===== config.mk =====
export PLATFORM = ihp-sg13g2
export DESIGN_NAME = alu_iter_exec
export DESIGN_NICKNAME = d
export VERILOG_FILES = /design/src/rtl/alu_iter_exec_pkg.sv /design/src/rtl/alu_core_comb.sv /design/src/rtl/alu_iter_exec.sv
export SDC_FILE = /design/constraint.sdc
export NUM_CORES = 1
export LEC_CHECK = 0
export BUFFER_PORTS_ARGS = -buffer_cell sg13g2_buf_2
export CORE_MARGIN = 20
export CORE_UTILIZATION = 50
export CTS_CLUSTER_SIZE = 5
export DETAILED_ROUTE_END_ITERATION = 6
export PLACE_DENSITY_LB_ADDON = 0.2
export SKIP_LAST_GASP = 1
export SLEW_MARGIN = 40
export SYNTH_ARGS = -nofsm -noshare
export SYNTH_HDL_FRONTEND = slang
export SYNTH_HIERARCHICAL = 1
export SYNTH_SLANG_ARGS = --single-unit

===== constraint.sdc =====
create_clock -name clk -period 7.3 [get_ports clk]
set_input_delay 2.19 -clock clk [delete_from_list [all_inputs] [get_ports clk]]
set_output_delay 2.19 -clock clk [all_outputs]
set_load 0.005 [all_outputs]

===== src/rtl/alu_iter_exec_pkg.sv =====
// Shared definitions for the EX-stage ALU and the ALU control decoder.
// Holds the 4-bit ALU control codes, the execution FSM state encoding and
// the shift-direction encoding used by the iterative shifter.
package alu_iter_exec_pkg;

   // ALU control codes produced by ALU control decode
   localparam logic [3:0] AluAnd = 4'b0000;
   localparam logic [3:0] AluOr  = 4'b0001;
   localparam logic [3:0] AluAdd = 4'b0010;
   localparam logic [3:0] AluSub = 4'b0110;
   localparam logic [3:0] AluSlt = 4'b0111;
   localparam logic [3:0] AluSll = 4'b1000;
   localparam logic [3:0] AluSrl = 4'b1001;
   localparam logic [3:0] AluSra = 4'b1010;
   localparam logic [3:0] AluNor = 4'b1100;

   // Execution FSM states
   typedef enum logic [1:0] {
      StIdle  = 2'd0,
      StShift = 2'd1,
      StDone  = 2'd2
   } state_e;

   // Direction latched at accept for the iterative shifter
   typedef enum logic [1:0] {
      ShSll = 2'd0,
      ShSrl = 2'd1,
      ShSra = 2'd2
   } shift_e;

   // Map a shift control code to its direction; non-shift codes map to ShSll
   function automatic shift_e shift_dir(input logic [3:0] ctrl);
      shift_e dir;
      dir = ShSll;
      if (ctrl == AluSrl) dir = ShSrl;
      if (ctrl == AluSra) dir = ShSra;
      return dir;
   endfunction

endpackage


===== src/rtl/alu_core_comb.sv =====
// Single-cycle combinational ALU core.
// Computes add, sub, and, or, slt (signed), nor and classifies the control code.
// Ports:
//   alu_ctrl  in   4-bit ALU control code
//   a, b      in   operands
//   result    out  single-cycle result (0 for shifts and illegal codes)
//   is_shift  out  code is sll/srl/sra (handled by the iterative shifter)
//   illegal   out  code is not one of the nine legal codes (X/Z included)
module alu_core_comb
   import alu_iter_exec_pkg::*;
#(
   parameter int unsigned WIDTH = 32
) (
   input  logic [3:0]       alu_ctrl,
   input  logic [WIDTH-1:0] a,
   input  logic [WIDTH-1:0] b,
   output logic [WIDTH-1:0] result,
   output logic             is_shift,
   output logic             illegal
);

   logic slt_bit;

   assign slt_bit = ($signed(a) < $signed(b));

   // Plain case: an X/Z code matches no item and falls into default (illegal)
   always_comb begin
      result   = '0;
      is_shift = 1'b0;
      illegal  = 1'b0;
      case (alu_ctrl)
         AluAdd: result = a + b;
         AluSub: result = a - b;
         AluAnd: result = a & b;
         AluOr:  result = a | b;
         AluSlt: result = {{(WIDTH-1){1'b0}}, slt_bit};
         AluNor: result = ~(a | b);
         AluSll, AluSrl, AluSra: is_shift = 1'b1;
         default: illegal = 1'b1;
      endcase
   end

endmodule


===== src/rtl/alu_iter_exec.sv =====
// EX-stage execution unit: single-cycle logic/arithmetic ops plus an
// iterative shifter (one bit per cycle), behind a valid/ready handshake.
// Ports:
//   clk, reset           clock (rising edge), asynchronous active-high reset
//   in_valid / in_ready  operation handshake; in_ready only in IDLE
//   alu_ctrl, a, b       control code and operands (b is the shift source)
//   shamt                shift amount
//   out_valid/out_ready  result handshake; out_valid only in DONE
//   result, zero         registered result and result==0 flag
//   illegal              alu_ctrl was not a legal code
//   busy                 unit in SHIFT or DONE; stalls the pipeline
module alu_iter_exec
   import alu_iter_exec_pkg::*;
#(
   parameter int unsigned WIDTH   = 32,
   parameter int unsigned SHAMT_W = 5
) (
   input  logic               clk,
   input  logic               reset,
   input  logic               in_valid,
   output logic               in_ready,
   input  logic [3:0]         alu_ctrl,
   input  logic [WIDTH-1:0]   a,
   input  logic [WIDTH-1:0]   b,
   input  logic [SHAMT_W-1:0] shamt,
   output logic               out_valid,
   input  logic               out_ready,
   output logic [WIDTH-1:0]   result,
   output logic               zero,
   output logic               illegal,
   output logic               busy
);

   localparam logic [SHAMT_W-1:0] CntOne = SHAMT_W'(1);

   state_e               state_q;
   shift_e               dir_q;
   logic [WIDTH-1:0]     sh_q;
   logic [WIDTH-1:0]     sh_next;
   logic [SHAMT_W-1:0]   cnt_q;
   logic [WIDTH-1:0]     result_q;
   logic                 zero_q;
   logic                 illegal_q;

   logic [WIDTH-1:0]     core_result;
   logic                 core_is_shift;
   logic                 core_illegal;

   alu_core_comb #(
      .WIDTH (WIDTH)
   ) u_core (
      .alu_ctrl (alu_ctrl),
      .a        (a),
      .b        (b),
      .result   (core_result),
      .is_shift (core_is_shift),
      .illegal  (core_illegal)
   );

   // One-bit step of the shifter; sra replicates the MSB
   always_comb begin
      sh_next = sh_q;
      case (dir_q)
         ShSll:   sh_next = {sh_q[WIDTH-2:0], 1'b0};
         ShSrl:   sh_next = {1'b0, sh_q[WIDTH-1:1]};
         ShSra:   sh_next = {sh_q[WIDTH-1], sh_q[WIDTH-1:1]};
         default: sh_next = sh_q;
      endcase
   end

   always_ff @(posedge clk or posedge reset) begin
      if (reset) begin
         state_q   <= StIdle;
         dir_q     <= ShSll;
         sh_q      <= '0;
         cnt_q     <= '0;
         result_q  <= '0;
         zero_q    <= 1'b0;
         illegal_q <= 1'b0;
      end else begin
         case (state_q)
            StIdle: begin
               if (in_valid) begin
                  if (core_illegal) begin
                     result_q  <= '0;
                     zero_q    <= 1'b1;
                     illegal_q <= 1'b1;
                     state_q   <= StDone;
                  end else if (core_is_shift) begin
                     if (shamt == '0) begin
                        result_q <= b;
                        zero_q   <= (b == '0);
                        state_q  <= StDone;
                     end else begin
                        // result stays untouched until the final shift lands
                        sh_q    <= b;
                        cnt_q   <= shamt;
                        dir_q   <= shift_dir(alu_ctrl);
                        state_q <= StShift;
                     end
                  end else begin
                     result_q <= core_result;
                     zero_q   <= (core_result == '0);
                     state_q  <= StDone;
                  end
               end
            end
            StShift: begin
               sh_q  <= sh_next;
               cnt_q <= cnt_q - CntOne;
               if (cnt_q == CntOne) begin
                  result_q <= sh_next;
                  zero_q   <= (sh_next == '0);
                  state_q  <= StDone;
               end
            end
            StDone: begin
               if (out_ready) begin
                  illegal_q <= 1'b0;
                  state_q   <= StIdle;
               end
            end
            default: state_q <= StIdle;
         endcase
      end
   end

   assign in_ready  = (state_q == StIdle);
   assign busy      = (state_q != StIdle);
   assign out_valid = (state_q == StDone);
   assign result    = result_q;
   assign zero      = zero_q;
   assign illegal   = illegal_q;

endmodule


==> impl_metrics.py <==
metrics = {
    "status": {
        "status": "finished with violations",
        "failed_checks": "fanout limit",
    },
    "sta": {
        "relSlewSlack_pct": 75.8,
        "drv_fanout": 1,
        "grt_setup_unrepaired": "no",
        "worst_slack_ps": 2360,
        "fin_skew_ps": 14.9,
        "worstMarginPinSlew_ps": 607,
        "tns_ps": 0,
        "fin_crit_ps": 4940,
        "fmax_mhz": 202,
        "maxSlewViolCount": 0,
        "min_period_over_period_pct": 67.7,
        "setup_violations": 0,
        "hold_viol_final": 0,
    },
    "cts": {
        "cts_tree": "done",
        "clock_sinks": 75,
        "clk_path_buf_depth": 2,
        "clkSlewWorstSetupHoldPaths_ps": 30,
        "cts_buffers": 17,
        "htreeDepth": 4,
        "post_cts_resized": 0,
        "cts_hold_buf": 0,
        "insertion_delay_ps": 300,
        "post-cts-setup-buffers": 0,
        "cts_root_buf": "buf_8",
    },
    "final_layout": {
        "insertedDiodeCount": 0,
        "finalInstanceArea_um2": 19200,
        "fin_nets": 1765,
        "synthToLayoutAreaGrowth_pct": 8.62,
        "drive_gt1_share_pct": 8.93,
    },
    "critical_path": {
        "r2r_setup_slack_ps": 5150,
        "cp_slowest_stage_delay_ps": 310,
        "reg2reg_depth": 11,
        "crit_start": "a[10]",
        "crit_arrival_ps": 5120,
        "timing.rr.end": "zero$_DFFE_PP0P_",
        "critPathCaptureType": "register",
        "endpoint": "zero$_DFFE_PP0P_",
        "crit_type": "in2reg",
        "crit_fanout": 8,
        "critPathRequiredTime_ps": 7480,
        "r2r_start": "dir_q[1]$_DFFE_PP0P_",
        "start_kind": "input pin",
        "cp_cell_sequence": "buf_2 > buf_1 > buf_1 > nor2_1 > or2_2 > nor3_1 > nand2_1 > nor4_2 > o21ai_1 > a221oi_1 > nor2b_2 > a22oi_1 > o21ai_1 > and3_1 > or4_1 > nor4_1 > nand4_1 > nor4_1 > or3_1 > a22oi_1 > nand2b_1",
        "cpMaxStageDelayCell": "nor4_2",
    },
    "yosys": {
        "synthSimpleGateAreaFrac_pct": 30.7,
        "synth_area_leaders": "dfrbpq_1, o21ai_1, a21oi_1, nor2_1, nand2_1",
        "syn_area_per_cell_um2": 11.6,
        "synth_top_area_cell": "dfrbpq_1",
        "yosysWarnings": 4,
        "synth_comb_area_leader": "simple AND/OR/NAND/NOR gates",
        "synth_compound_area_share_pct": 28.4,
        "syn_nets": 1610,
        "syn-cell-area_um2": 17700,
        "synth.mux.area_fraction_pct": 4.61,
        "syn_inst": 1533,
        "synth_xor_area_share_pct": 5.24,
        "yosysTopAreaCellShare_pct": 20.7,
        "synth.distinct_cells": 39,
        "ys_seq_elements": 75,
        "ys_seq_area_share_pct": 20.7,
    },
    "global_routing": {
        "grt_pass1_vias": 11000,
        "antenna_found_initial": 0,
        "grt_use_total_pct": 11.7,
        "grt_max_degree": 17,
        "grt_pass1_wl_mm": 71.4,
        "gr-total-overflow": 0,
    },
    "placement": {
        "pre_cts_slack_ps": 2090,
        "io_buffers": 113,
        "place.gp.congestion": 0.510,
        "dp_hpwl_mm": 39.0,
        "placed_area_um2": 18500,
    },
    "routing": {
        "drt-metal2-wl_mm": 22.7,
        "ant_nets": 0,
        "dr.first_iter.drc_count": 935,
        "viasPerCell": 6.92,
        "finalWirelength_mm": 47.1,
        "metal3_length_mm": 21.5,
        "vias": 11700,
        "drc": 0,
        "dr.pass1.iters": 5,
        "wl_per_cell_um": 27.9,
        "wl_metal4_mm": 2.93,
    },
    "floorplan": {
        "num_tap_cells": 0,
        "dieArea_um2": 52100,
        "io_pins": 114,
        "start_util_pct": 51.0,
        "row_count": 49,
        "coreArea_um2": 34800,
        "die_height_um": 228,
        "dieWidth_um": 228,
    },
    "power": {
        "p_per_area_nw_per_um2": 107,
        "p_leak_nw": 1040,
        "power_mw": 2.06,
        "ir_worst_vdd_mv": 2.56,
    },
    "flow_run": {
        "drv_cap": 0,
    },
    "hold_path": {
        "worstHoldPathType": "reg2reg",
    },
}
==> cells in the final DEF, fill, tap and decap left out, types with 16 or more instances in the layout <==
cell type,Yosys,routed
o21ai_1,212,212
nor2_1,180,180
a21oi_1,175,175
buf_1,88,161
nand2_1,132,132
buf_2,25,113
dfrbpq_1,75,75
inv_1,69,74
nor3_1,71,71
a22oi_1,61,61
nor2b_1,52,52
nand2b_1,46,46
mux2_1,45,45
xnor2_1,44,44
a221oi_1,33,33
a21o_1,29,29
nand3_1,27,27
nor4_1,24,24
and2_1,23,23
xor2_1,20,20
buf_16,4,16
==> worst min-delay path by stage <==
| stage | start | to | slack, ps | depth (start not counted) |
|---|---|---|---|---|
| 2_1_floorplan | result[17]$_DFFE_PP0P_ | result[17]$_DFFE_PP0P_ | 270 | 2 |
| 3_3_place_gp | result[3]$_DFFE_PP0P_ | result[3]$_DFFE_PP0P_ | 270 | 2 |
| 3_5_place_dp | result[17]$_DFFE_PP0P_ | result[17]$_DFFE_PP0P_ | 280 | 2 |
| 4_1_cts | result[17]$_DFFE_PP0P_ | result[17]$_DFFE_PP0P_ | 280 | 2 |
| 5_1_grt | result[10]$_DFFE_PP0P_ | result[10]$_DFFE_PP0P_ | 290 | 2 |
| 6_report | result[17]$_DFFE_PP0P_ | result[17]$_DFFE_PP0P_ | 280 | 2 |
==> power by group <==
group          total, mW  switching (mW)  internal [mW]
Sequential         0.879          0.0940          0.785
Combinational      0.709           0.416          0.292
Clock              0.470           0.140          0.329
==> per-stage QoR <==
| stage | utilization [%] | hold slack (ps) | cells |
|---|---|---|---|
| finish | 55.4 | 278 | 1691 |
| CTS | 55.4 | 283 | 1691 |
| detailed placement | 53.1 | 276 | 1669 |
| global placement | 53.1 | 269 | 1669 |
| global route | 55.4 | 293 | 1691 |
| floorplan | - | 270 | 1533 |
==> registers in the layout, indices dropped and copies added (netlist names) <==
| name | cells |
|---|---|
| zero | 1 |
| sh_q | 32 |
| illegal | 1 |
| result | 32 |
| dir_q | 2 |
| cnt_q | 5 |
| state_q | 2 |
==> cells by family after synthesis <==
| kind of cell | after synthesis |
|---|---|
| DFF | 75 |
| xor gates and xnor gates | 64 |
| muxes | 45 |
| and+or+nand+nor | 629 |
| buffers and inverters | 209 |
| AOI/OAI and AO/OA | 511 |
==> cell usage after synthesis <==
| library cell | n |
|---|---|
| nor2b_1 | 52 |
| nor3_1 | 71 |
| or3_2 | 1 |
| buf_8 | 10 |
| xor2_1 | 20 |
| nor3_2 | 1 |
| inv_2 | 2 |
| nor2b_2 | 4 |
| dfrbpq_1 | 75 |
| o21ai_1 | 212 |
| nor4_1 | 24 |
| buf_16 | 4 |
| nor2_1 | 180 |
| or2_2 | 1 |
| nand3_1 | 27 |
| a22oi_1 | 61 |
| nand2_2 | 2 |
| and4_1 | 1 |
| a21o_1 | 29 |
| nand2b_1 | 46 |
| a21oi_1 | 175 |
| a221oi_1 | 33 |
| buf_2 | 25 |
| or3_1 | 11 |
| a21o_2 | 1 |
| or4_1 | 3 |
| or2_1 | 14 |
| buf_1 | 88 |
| nor4_2 | 6 |
| and2_1 | 23 |
| buf_4 | 11 |
| nand4_1 | 14 |
| xnor2_1 | 44 |
| and3_1 | 8 |
| nand3b_1 | 5 |
| mux2_1 | 45 |
| nor2_2 | 3 |
| inv_1 | 69 |
| nand2_1 | 132 |
==> area by class of cell <==
cell class / count / area (µm²)
repair buffers: 274 / 2190
fillers: 2136 / 15500
clock inverters: 5 / 27.2
flip-flops and latches: 75 / 3670
inverters: 71 / 390
clock buffers: 17 / 749
multi-input cells: 1249 / 12200
==> metal layers <==
metal   vias up  global-route usage (%)  share of wire (%)
Metal1     5728                       -                  -
Metal2     5453                    28.5                 48
Metal3      518                    19.0                 46
Metal4        8                   0.195                6.2
Metal5        -                       0              0.042
==> worst max-delay path, delay by kind of cell <==
kind / cells / cell delay, ps
AOI/OAI and AO/OA: 5 / 770
buffers and inverters: 3 / 350
and+or+nand+nor: 13 / 1800
(Power assumes the default switching activity.)
